$ cat src/rtl/serial_add_seq.sv
// ============================================================================
// serial_add_seq
// ----------------------------------------------------------------------------
// Bit-serial adder sequencer. Accepts a pair of WIDTH-bit operands over a
// valid/ready handshake, then clocks a single 1-bit full-adder cell LSB-first
// for WIDTH cycles with the carry held in a flop. The WIDTH-bit sum and the
// carry-out are returned over a second valid/ready handshake.
//
// Configuration macro:
//   SERIAL_ADD_SUB_EN - adds the 'sub' port. With sub=1 at accept the block
//                       computes (a - b) mod 2^WIDTH by loading ~b and a
//                       forced carry-in of 1; cout then reads as "no borrow".
//
// Parameters:
//   WIDTH      - operand/result width in bits (>= 2).
//
// Ports:
//   clk        - rising-edge clock.
//   rst_n      - asynchronous active-low reset.
//   in_valid   - operands (and mode) present.
//   in_ready   - block can accept operands (state is IDLE).
//   a, b       - WIDTH-bit operands, sampled only on the accept edge.
//   cin        - carry-in, sampled only on the accept edge.
//   sub        - subtract mode (only with SERIAL_ADD_SUB_EN).
//   out_valid  - result valid (state is DONE).
//   out_ready  - consumer accepts the result.
//   sum        - registered WIDTH-bit result.
//   cout       - registered carry-out / no-borrow flag.
//   busy       - serial addition in progress (state is RUN).
// ============================================================================
module serial_add_seq #(
    parameter int WIDTH = 8
) (
    input  logic             clk,
    input  logic             rst_n,
    input  logic             in_valid,
    output logic             in_ready,
    input  logic [WIDTH-1:0] a,
    input  logic [WIDTH-1:0] b,
    input  logic             cin,
`ifdef SERIAL_ADD_SUB_EN
    input  logic             sub,
`endif
    output logic             out_valid,
    input  logic             out_ready,
    output logic [WIDTH-1:0] sum,
    output logic             cout,
    output logic             busy
);

    localparam int CNT_W = $clog2(WIDTH);

    localparam logic [1:0] ST_IDLE = 2'd0;
    localparam logic [1:0] ST_RUN  = 2'd1;
    localparam logic [1:0] ST_DONE = 2'd2;

    logic [1:0]       state_q, state_d;
    logic [WIDTH-1:0] sa_q, sa_d;
    logic [WIDTH-1:0] sb_q, sb_d;
    logic [WIDTH-1:0] res_q, res_d;
    logic [CNT_W-1:0] cnt_q, cnt_d;
    logic             carry_q, carry_d;
    logic [WIDTH-1:0] sum_q, sum_d;
    logic             cout_q, cout_d;

    // The shared full-adder cell
    logic fa_s;
    logic fa_c;
    logic last_bit;

    // Operand B and carry-in as presented to the shift register at accept
    logic [WIDTH-1:0] b_load;
    logic             cin_load;

    always_comb begin
        fa_s = sa_q[0] ^ sb_q[0] ^ carry_q;
        fa_c = (sa_q[0] & sb_q[0]) | (sa_q[0] & carry_q) | (sb_q[0] & carry_q);
    end

    assign last_bit = (cnt_q == CNT_W'(WIDTH - 1));

`ifdef SERIAL_ADD_SUB_EN
    // Two's-complement subtract: a + ~b + 1; the external carry-in is ignored.
    always_comb begin
        b_load   = sub ? ~b : b;
        cin_load = sub ? 1'b1 : cin;
    end
`else
    always_comb begin
        b_load   = b;
        cin_load = cin;
    end
`endif

    always_comb begin
        state_d = state_q;
        sa_d    = sa_q;
        sb_d    = sb_q;
        res_d   = res_q;
        cnt_d   = cnt_q;
        carry_d = carry_q;
        sum_d   = sum_q;
        cout_d  = cout_q;

        case (state_q)
            ST_IDLE: begin
                if (in_valid) begin
                    sa_d    = a;
                    sb_d    = b_load;
                    carry_d = cin_load;
                    res_d   = '0;
                    cnt_d   = '0;
                    state_d = ST_RUN;
                end
            end

            ST_RUN: begin
                sa_d    = {1'b0, sa_q[WIDTH-1:1]};
                sb_d    = {1'b0, sb_q[WIDTH-1:1]};
                // Sum bits enter at the MSB so that after WIDTH shifts the
                // first (LSB) bit has reached position 0.
                res_d   = {fa_s, res_q[WIDTH-1:1]};
                carry_d = fa_c;
                cnt_d   = cnt_q + CNT_W'(1);
                if (last_bit) begin
                    sum_d   = {fa_s, res_q[WIDTH-1:1]};
                    cout_d  = fa_c;
                    state_d = ST_DONE;
                end
            end

            ST_DONE: begin
                if (out_ready) begin
                    state_d = ST_IDLE;
                end
            end

            default: begin
                state_d = ST_IDLE;
            end
        endcase
    end

    always_ff @(posedge clk or negedge rst_n) begin
        if (!rst_n) begin
            state_q <= ST_IDLE;
            sa_q    <= '0;
            sb_q    <= '0;
            res_q   <= '0;
            cnt_q   <= '0;
            carry_q <= 1'b0;
            sum_q   <= '0;
            cout_q  <= 1'b0;
        end else begin
            state_q <= state_d;
            sa_q    <= sa_d;
            sb_q    <= sb_d;
            res_q   <= res_d;
            cnt_q   <= cnt_d;
            carry_q <= carry_d;
            sum_q   <= sum_d;
            cout_q  <= cout_d;
        end
    end

    assign in_ready  = (state_q == ST_IDLE);
    assign out_valid = (state_q == ST_DONE);
    assign busy      = (state_q == ST_RUN);
    assign sum       = sum_q;
    assign cout      = cout_q;

endmodule

$ cat config.mk
export PLATFORM = asap7
export DESIGN_NAME = serial_add_seq
export DESIGN_NICKNAME = d
export VERILOG_FILES = /design/src/rtl/serial_add_seq.sv
export SDC_FILE = /design/constraint.sdc
export NUM_CORES = 1
export LEC_CHECK = 0
export BUFFER_PORTS_ARGS = -buffer_cell BUFx4_ASAP7_75t_R
export CELL_PAD_IN_SITES_DETAIL_PLACEMENT = 0
export CELL_PAD_IN_SITES_GLOBAL_PLACEMENT = 1
export CORE_ASPECT_RATIO = 1.75
export CORE_MARGIN = 1
export CORE_UTILIZATION = 46
export CORNER = WC
export DETAILED_ROUTE_END_ITERATION = 16
export PLACE_DENSITY = 0.91
export SYNTH_ARGS = -nofsm -noshare
export SYNTH_HDL_FRONTEND = slang
export SYNTH_SLANG_ARGS = --single-unit
$ cat constraint.sdc
# times in ps, capacitances in fF
create_clock -name clk -period 424 [get_ports clk]
set_input_delay 84.8 -clock clk [delete_from_list [all_inputs] [get_ports clk]]
set_output_delay 84.8 -clock clk [all_outputs]
set_load 5 [all_outputs]
==> results by group, run 1 <==
Die
  • Die height: 12.24 um
  • # IOs: 33
  • Die area: 96.12 um^2
  • Die X-Extent: 7.852 um
  • Core area: 57.72 um^2
  • Initial Util: 0.4777
  • Num rows: 37

Yosys
  • FFs w/ async S/R, synth: 1.000
  • Synth top cells by count: DFFASRHQNx1, INVx1
  • Synth top area cells: DFFASRHQNx1, AOI21x1, OA211x2
  • Mean Syn Cell Area: 0.1515 um^2
  • Synth Instances: 182
  • Yosys top cell by area: DFFASRHQNx1
  • Mapped cell area: 27.57 um^2
  • Yosys warns: 1
  • Count leader, synth: DFFASRHQNx1
  • Synth cell types: 25
  • Ys flop type: DFFASRHQNx1
  • Sequential share of the synthesized area: 0.5225
  • Register bit total from synthesis: 38
  • Top cell type's share of synthesized area: 0.5225

Min path
  • Hold crit path type: input port to asynchronous set/reset pin

Finish
  • N_diodes: 0
  • Non-Filler Instances: 335
  • P&R area growth vs syn: 28.56%
  • Nets: 282
  • Design Area, Final: 35.44 um^2
  • Ratio of cells with drive above 1 in the final layout: 0.3487

Placed design
  • Placed inst area: 33.96 um^2
  • Setup WS pre-CTS: 34.36 ps
  • PortBufs: 32
  • Placed wire-length estimate: 342.5 um
  • Final Wtd Congestion: 0.4878
  • DP Cell Count: 321

Setup path
  • Kind of critical path: flop to output pin
  • Delay-heaviest family, CP: flip-flops
  • Worst EP arrival: 329 ps
  • Crit path launch type: flop
  • Crit path buffers/inverters: 3
  • Worst EP required: 339 ps
  • CP endpoint kind: output pin
  • Max incr delay on CP: 117 ps
  • CP Max Fanout: 2
  • Crit-path slowest cell: DFFASRHQNx1
  • CP Cell Sequence: BUFx3 -> NAND2x1 -> INVx3 -> BUFx4

Detailed routing
  • Drt first pass iters: 2
  • Routed wl M3: 256 um
  • Wl on M2: 160 um
  • Routed wire length: 477 um
  • Vias: 1904
  • Vias/cell: 5.684
  • Avg WL per Cell: 1.424 um
  • M4 routed WL: 43 um
  • Post-route antenna net violation count: 0
  • Initial drt markers: 47
  • # DRC: 0

Timing
  • Worst clock skew: 7.409 ps
  • Final Hold Vio Count: 0
  • Tightest Pin Transition: 134.8 ps
  • Final setup viols: 0
  • Fmax: 2.418 GHz
  • Final period util: 0.9753
  • Post-layout minimum cycle time: 413.5 ps
  • Worst Hold Margin: 20.81 ps
  • Setup TNS: 0 ps
  • Max-slew violations: 0
  • RSZ-0062 raised after global routing: no
  • Final setup margin: 10.47 ps
  • Worst rel slew slack: 0.5787

Clock network
  • CTS buffer count: 5
  • Clock sink count: 38
  • Root buf cell: BUFx2
  • Clock Tree Buf Depth: 2
  • Clock latency on the worst-skew pair: 78 ps
  • CTS H-tree depth: 2
  • CTS tree: done
  • Hold-fix buffers, CTS: 0
  • Clk pin slew, worst setup/hold paths: 53 ps

Run status
  • Status: complete, no violations

Power and ir drop
  • Leak: 319.0 nW
  • Max IR drop VDD: 7.644 mV
  • Pwr Density: 13500 nW/um^2

GRT
  • First-pass GRT wire length: 798 um
  • Gr usage total: 0.06553
  • Gr ovfl total: 0
  • Via count of the first global-routing pass: 1795
  • Largest net degree at the start of global routing: 39

Job
  • Max-cap violations: 0
==> metal layers <==
metal	vias to the layer above	GRT usage	part of all wire
M7	-	0	0
M6	0	0	0
M5	0	0.02509	0.036
M4	20	0.02501	0.090
M3	102	0.1357	0.54
M2	1065	0.1359	0.34
M1	717	-	-
==> flip-flops by register name, indices dropped and copies added (netlist names) <==
register  count
carry_q       1
sum           8
res_q         7
state_q       2
sa_q          8
sb_q          8
cout          1
cnt_q         3
==> kinds of logic (layout without fill, tap and decap cells) <==
kind of cell    after synthesis  in the layout  synth area share
simple gates                 37             37            0.1216
flops                        38             38            0.5225
other cells                   1             38          0.001586
compound gates               60             60            0.2470
buf+inv                      45             87           0.09995
fa+ha+maj                     1              1          0.007403
==> path summary, 6_finish.rpt <==
| path | slack, ps | depth (start not counted) | end | startpoint |
|---|---|---|---|---|
| setup reg to reg | 27 | 4 | cout$_DFFE_PN0P_ | state_q[0]$_DFFE_PN0P_ |
| hold reg to reg | 81 | 1 | sb_q[1]$_DFFE_PN0P_ | sb_q[1]$_DFFE_PN0P_ |
| hold / removal | 21 | 1 | res_q[3]$_DFFE_PN0P_ | rst_n |
| setup / recovery | 10 | 4 | busy | state_q[1]$_DFFE_PN0P_ |
| max in group asynchronous | 359 | 1 | sa_q[2]$_DFFE_PN0P_ | rst_n |
| min in group clk | 46 | 3 | state_q[1]$_DFFE_PN0P_ | out_ready |
==> metrics by stage <==
step	utilization	total power, W
5_1_grt	0.6140	0.0004970
2_1_floorplan	-	0.0003827
4_1_cts	0.6075	0.0004764
3_3_place_gp	0.5883	0.0004191
3_5_place_dp	0.5883	0.0004221
6_report	0.6140	0.0004785
==> timing repair <==
action                     CTS  global route
setup buffers                2             4
gates resized for setup      7             4
hold endpoints to repair     0             0
setup endpoints to repair    3             2
==> cells in the final DEF, fill, tap and decap left out, drive strengths merged <==
| cell type | netlist | final |
|---|---|---|
| OAI21 | 4 | 4 |
| OR4 | 2 | 2 |
| OA211 | 14 | 14 |
| AOI21 | 14 | 14 |
| AND2 | 3 | 3 |
| INV | 34 | 34 |
| DFFASRHQN | 38 | 38 |
| AO21 | 7 | 7 |
| AND3 | 3 | 3 |
| FA | 1 | 1 |
| OA21 | 14 | 14 |
| BUF | 11 | 53 |
| TIEHI | 1 | 38 |
| NAND2 | 11 | 11 |
| OAI22 | 7 | 7 |
| NOR2 | 4 | 4 |
| OR3 | 14 | 14 |
==> area by class of cell <==
cell class                 count  area, um^2
fill                         311       22.28
sequential                    38       14.41
multi-input combinational     98       10.37
timing repair buffer          45       4.403
tap                           74       2.158
tie                           38       1.662
inverter                      34       1.633
clock buffer                   8      0.8165
==> power breakdown <==
group          switching [W]  internal, W  leakage (nW)  total [W]
sequential         0.0000306     0.000142          89.8   0.000173
clock              0.0000260    0.0000251          13.2  0.0000511
combinational       0.000128     0.000126           216   0.000254
(Power assumes the default switching activity.)
==> inputs of run 2 (changes only) <==
CORE_ASPECT_RATIO = 1.4   (was 1.75)
HOLD_SLACK_MARGIN = 15.0   (was not set)
TNS_END_PERCENT = 30   (was not set)
==> run 2 against run 1 <==
Net effect:
- via count decreased by 4.5%
- core utilization decreased by 0.39 points
- setup slack got worse by 1.5 ps
- power increased by 0.30%
- register-to-register slack improved by 3 ps
- die area decreased by 0.81%
- largest cell class unchanged
==> results by group, run 2 (synthesis results as in run 1) <==
Setup path
  • R2R Setup Slk: 30 ps (+3 ps)
  • CP Max Fanout: 4 (+2)
  • Worst EP required: 339 ps (about the same)
  • R2r startpoint: state_q[0]$_DFFE_PN0P_
  • Crit path launch: state_q[1]$_DFFE_PN0P_
  • FF-to-FF path depth: 4 (unchanged)
  • Kind of critical path: flop to output pin
  • Delay-heaviest family, CP: flip-flops
  • WP depth: 3 (-1)
  • Critical Path End: in_ready
  • CP endpoint kind: output pin
  • Crit path launch type: flop
  • Crit path buffers/inverters: 2 (-1)
  • Crit-path slowest cell: DFFASRHQNx1
  • CP Cell Sequence: BUFx2 -> AND2x2 -> BUFx4
  • Max incr delay on CP: 124 ps (+6 ps)
  • Worst EP arrival: 330 ps (+2 ps)
  • R2R Path End: sum[7]$_DFFE_PN0P_

GRT
  • Gr ovfl total: 0 (unchanged)
  • Via count of the first global-routing pass: 1822 (+1.5%)
  • Largest net degree at the start of global routing: 39 (unchanged)
  • Gr usage total: 0.06513 (-0.0004001)
  • First-pass GRT wire length: 782 um (-2.0%)

Clock network
  • CTS H-tree depth: 2 (unchanged)
  • Clk pin slew, worst setup/hold paths: 55 ps (+2 ps)
  • CTS tree: done
  • Clock sink count: 38 (unchanged)
  • Root buf cell: BUFx2
  • CTS buffer count: 5 (unchanged)
  • Clock Tree Buf Depth: 2 (unchanged)
  • Clock latency on the worst-skew pair: 79 ps (about the same)

Finish
  • N_diodes: 0 (unchanged)
  • Ratio of cells with drive above 1 in the final layout: 0.3436 (-0.005030)
  • Nets: 280 (-0.71%)
  • P&R area growth vs syn: 27.76%
  • Most frequent cells in the layout: DFFASRHQNx1, TIEHIx1, INVx1, BUFx4

Die
  • Die area: 95.34 um^2 (-0.81%)
  • # IOs: 33 (unchanged)
  • Core area: 57.74 um^2 (about the same)
  • Initial Util: 0.4775 (about the same)
  • Die height: 11.16 um (-8.8%)
  • Num rows: 33 (-11%)
  • Die X-Extent: 8.543 um (+8.8%)

Detailed routing
  • M4 routed WL: 40 um (-7.0%)
  • Drt first pass iters: 2 (unchanged)
  • Vias: 1818 (-4.5%)
  • Routed wl M3: 240 um (-6.3%)
  • Avg WL per Cell: 1.409 um (-1.0%)
  • Wl on M2: 160 um (unchanged)
  • Initial drt markers: 25 (-47%)
  • Routed wire length: 458 um (-4.0%)
  • Vias/cell: 5.594 (-1.6%)
  • # DRC: 0 (unchanged)
  • Post-route antenna net violation count: 0 (unchanged)

Job
  • Max-cap violations: 0 (unchanged)

Timing
  • Final Hold Vio Count: 0 (unchanged)
  • Fmax: 2.409 GHz (-0.36%)
  • Final setup margin: 8.953 ps (-1.514 ps)
  • Tightest Pin Transition: 153.3 ps (+18.45 ps)
  • Final setup viols: 0 (unchanged)
  • Post-layout minimum cycle time: 415.0 ps (+1.514 ps)
  • RSZ-0062 raised after global routing: yes
  • Final period util: 0.9789 (+0.003570)
  • Max-slew violations: 0 (unchanged)
  • Worst clock skew: 7.938 ps (+0.5287 ps)
  • Worst rel slew slack: 0.5211 (-0.05766)

Min path
  • Hold crit path type: input port to asynchronous set/reset pin

Power and ir drop
  • Final Power: 0.0004800 W (+0.30%)
  • Leak: 321.6 nW (+0.81%)
  • Max IR drop VDD: 3.265 mV (-57%)
  • Pwr Density: 13630 nW/um^2 (+0.93%)

Placed design
  • Setup WS pre-CTS: 33.70 ps (-0.6581 ps)
  • PortBufs: 32 (unchanged)
  • Placed wire-length estimate: 339.8 um (-0.79%)
  • Final Wtd Congestion: 0.5036 (+3.2%)

Run status
  • Status: complete, no violations
## run 2: routing by layer
metal,global-route usage,vias to the layer above,part of all wire
M7,0,-,0
M6,0,0,0
M5,0.02244,0,0.035
M4,0.02624,21,0.087
M3,0.1364,80,0.52
M2,0.1332,1004,0.35
M1,-,713,-
## run 2: cell type report
type,instances,area [um^2]
fillers,317,22.51
flip-flops and latches,38,14.41
multi-input cells,98,10.42
repair buffers,43,4.330
well taps,66,1.925
tie cells,38,1.662
inverters,34,1.633
clock buffers,7,0.7727
clock inverters,1,0.07290
## run 2: worst min-delay path by stage
stage                     depth (start not counted)  slack (ps)                  end
after floorplan                                   0          57  carry_q$_DFFE_PN0P_
after global placement                            1          82  sa_q[4]$_DFFE_PN0P_
after global routing                              1          19  sa_q[0]$_DFFE_PN0P_
after detailed placement                          1          83  sa_q[6]$_DFFE_PN0P_
final                                             1          21  sa_q[0]$_DFFE_PN0P_
after CTS                                         1          23   sum[5]$_DFFE_PN0P_
## run 2: worst register-to-register path, stage delays in order (launching register included)
cell and delay, ps:
DFFASRHQNx1 120, BUFx6f 46, OR4x2 80, NOR2x2 65
OA21x2 57
## run 2: report_power, final
group | leakage (nW) | total, W | switching (W) | internal, W
clock | 14.3 | 0.0000530 | 0.0000272 | 0.0000257
sequential | 89.8 | 0.000173 | 0.0000301 | 0.000142
combinational | 218 | 0.000254 | 0.000128 | 0.000126
## run 2: metrics by stage
| step | setup TNS [ps] | instance area [um^2] | hold WS, ps | utilization | cells |
|---|---|---|---|---|---|
| after detailed placement | 0 | 33.78 | 83.43 | 0.5851 | 313 |
| after global routing | -0.1593 | 35.23 | 19.41 | 0.6101 | 325 |
| after CTS | 0 | 35.28 | 22.60 | 0.6111 | 325 |
| final | 0 | 35.23 | 21.06 | 0.6101 | 325 |
| after floorplan | 0 | 29.19 | 56.55 | - | 219 |
| after global placement | 0 | 33.78 | 81.96 | 0.5851 | 313 |
## run 2: repair_timing
item | in CTS | in global routing
gates resized for setup | 6 | 3
endpoints found under the setup margin | 3 | 2
pin swaps | 0 | 1
hold buffers | 0 | 0
setup buffers | 4 | 0
==> inputs of run 3 (changes only) <==
==> constraint.sdc (replaced) <==
# times in ps, capacitances in fF
create_clock -name clk -period 424 [get_ports clk]
set_input_delay 84.8 -clock clk [delete_from_list [all_inputs] [get_ports clk]]
set_output_delay 84.8 -clock clk [all_outputs]
set_load 2 [all_outputs]
==> run 3 against run 2 <==
Net effect:
- flip-flop and latch count unchanged
- first-iteration DRC count up 16%
- worst hold slack better by 17 ps
- clock power down 21%
- sequential power about the same
==> results by group, run 3 (synthesis results as in run 1) <==
Placed design
  • PortBufs: 32 (unchanged)
  • Placed wire-length estimate: 341 um (+0.35%)
  • Final Wtd Congestion: 0.5023 (-0.26%)
  • Setup WS pre-CTS: 54.13 ps (+20.43 ps)

Detailed routing
  • Initial drt markers: 29 (+16%)
  • # DRC: 0 (unchanged)
  • Routed wire length: 471 um (+2.8%)
  • Avg WL per Cell: 1.440 um (+2.2%)
  • Drt first pass iters: 3 (+1)
  • Vias: 1873 (+3.0%)
  • Post-route antenna net violation count: 0 (unchanged)
  • Vias/cell: 5.728 (+2.4%)

Setup path
  • R2r startpoint: state_q[0]$_DFFE_PN0P_
  • Crit path launch type: flop
  • R2R Setup Slk: 34 ps (+4 ps)
  • Delay-heaviest family, CP: flip-flops
  • Worst EP required: 339 ps (about the same)
  • Max incr delay on CP: 111 ps (-12 ps)
  • Kind of critical path: flop to output pin
  • R2R Path End: sum[0]$_DFFE_PN0P_
  • CP Cell Sequence: BUFx3 -> AND2x2 -> BUFx4
  • Crit-path slowest cell: DFFASRHQNx1
  • CP endpoint kind: output pin
  • CP Max Fanout: 9 (+5)
  • FF-to-FF path depth: 4 (unchanged)
  • Crit path launch: state_q[0]$_DFFE_PN0P_
  • Crit path buffers/inverters: 2 (unchanged)
  • Worst EP arrival: 320 ps (-10 ps)

GRT
  • Gr usage total: 0.06856 (+0.003432)
  • Largest net degree at the start of global routing: 39 (unchanged)
  • First-pass GRT wire length: 813 um (+4.0%)
  • Via count of the first global-routing pass: 1805 (-0.93%)
  • Gr ovfl total: 0 (unchanged)

Die
  • Num rows: 33 (unchanged)
  • Die area: 95.34 um^2 (unchanged)
  • Die height: 11.16 um (unchanged)
  • Initial Util: 0.4775 (unchanged)
  • Die X-Extent: 8.543 um (unchanged)
  • # IOs: 33 (unchanged)
  • Core area: 57.74 um^2 (unchanged)

Timing
  • Post-layout minimum cycle time: 405.1 ps (-9.933 ps)
  • Final period util: 0.9555 (-0.02343)
  • Tightest Pin Transition: 140.0 ps (-13.23 ps)
  • Final Hold Vio Count: 0 (unchanged)
  • Final setup margin: 18.89 ps (+9.933 ps)
  • Fmax: 2.468 GHz (+2.5%)
  • RSZ-0062 raised after global routing: no
  • Max-slew violations: 0 (unchanged)
  • Setup TNS: 0 ps (unchanged)
  • Worst rel slew slack: 0.5624 (+0.04136)
  • Final setup viols: 0 (unchanged)
  • Worst clock skew: 9.493 ps (+1.555 ps)

Finish
  • P&R area growth vs syn: 26.81%
  • Fillcell total: 315 (-0.63%)
  • N_diodes: 0 (unchanged)
  • Nets: 282 (+0.71%)
  • Ratio of cells with drive above 1 in the final layout: 0.3487 (+0.005030)
  • Most frequent cells in the layout: DFFASRHQNx1, TIEHIx1, BUFx4

Clock network
  • CTS buffer count: 5 (unchanged)
  • CTS tree: done
  • Root buf cell: BUFx2
  • CTS H-tree depth: 2 (unchanged)
  • Clock sink count: 38 (unchanged)
  • Clk pin slew, worst setup/hold paths: 62 ps (+8 ps)
  • Clock Tree Buf Depth: 2 (unchanged)
  • Clock latency on the worst-skew pair: 82 ps (+3 ps)

Job
  • Max-cap violations: 0 (unchanged)

Run status
  • Status: complete, no violations

Min path
  • Hold crit path type: input port to asynchronous set/reset pin

Power and ir drop
  • Max IR drop VDD: 3.001 mV (-8.1%)
  • Leak: 311.7 nW (-3.1%)
  • Pwr Density: 12930 nW/um^2 (-5.1%)
run 3: changes by cell type in the layout (fill, tap and decap cells not counted), sizes merged:
| cell | delta |
|---|---|
| INV | +2 |
run 3: report_power, final:
part	total [W]	internal, W	switching [W]
Combinational	0.000238	0.000124	0.000114
Sequential	0.000172	0.000142	0.0000295
Clock	0.0000420	0.0000125	0.0000295
Total	0.000452	0.000279	0.000173
run 3: per-stage QoR:
step	utilization	cell area, um^2	instances	hold slack [ps]	total power (W)
after floorplan	-	29.19	219	56.55	0.0003672
after global placement	0.5838	33.71	313	81.68	0.0004025
after detailed placement	0.5838	33.71	313	82.94	0.0004063
after CTS	0.6018	34.74	324	17.33	0.0004528
after global routing	0.6056	34.96	327	34.67	0.0004717
final	0.6056	34.96	327	37.83	0.0004519
run 3: routing by layer:
layer	global-route usage	wire length (um)	up-vias
M7	0	0	-
M6	0	0	0
M5	0.02334	17	0
M4	0.02760	46	18
M3	0.1404	242	99
M2	0.1446	165	1039
M1	-	-	717
run 3: area by class of cell:
type	count	area, um^2	area share
repair buffers	45	4.301	0.1230
inverters	34	1.633	0.04671
flip-flops and latches	38	14.41	0.4120
tie cells	38	1.662	0.04754
well taps	66	1.925	0.05505
clock inverters	3	0.2479	0.007089
clock buffers	5	0.3645	0.01043
multi-input cells	98	10.42	0.2982
run 3: how the worst max path moves through the flow:
stage,end,slack [ps],cells past startpoint
after floorplan,cout$_DFFE_PN0P_,75,5
after global placement,busy,62,4
after detailed placement,busy,54,4
after CTS,out_valid,6,4
after global routing,in_ready,8,3
final,in_ready,19,3
run 3: timing repair:
action                                 in CTS  in global routing
setup buffers                               4                  2
pin swaps                                   0                  0
hold buffers                                0                  1
setup endpoints to repair                   2                  1
endpoints found under the hold margin       0                 10
gates resized for setup                     6                  0
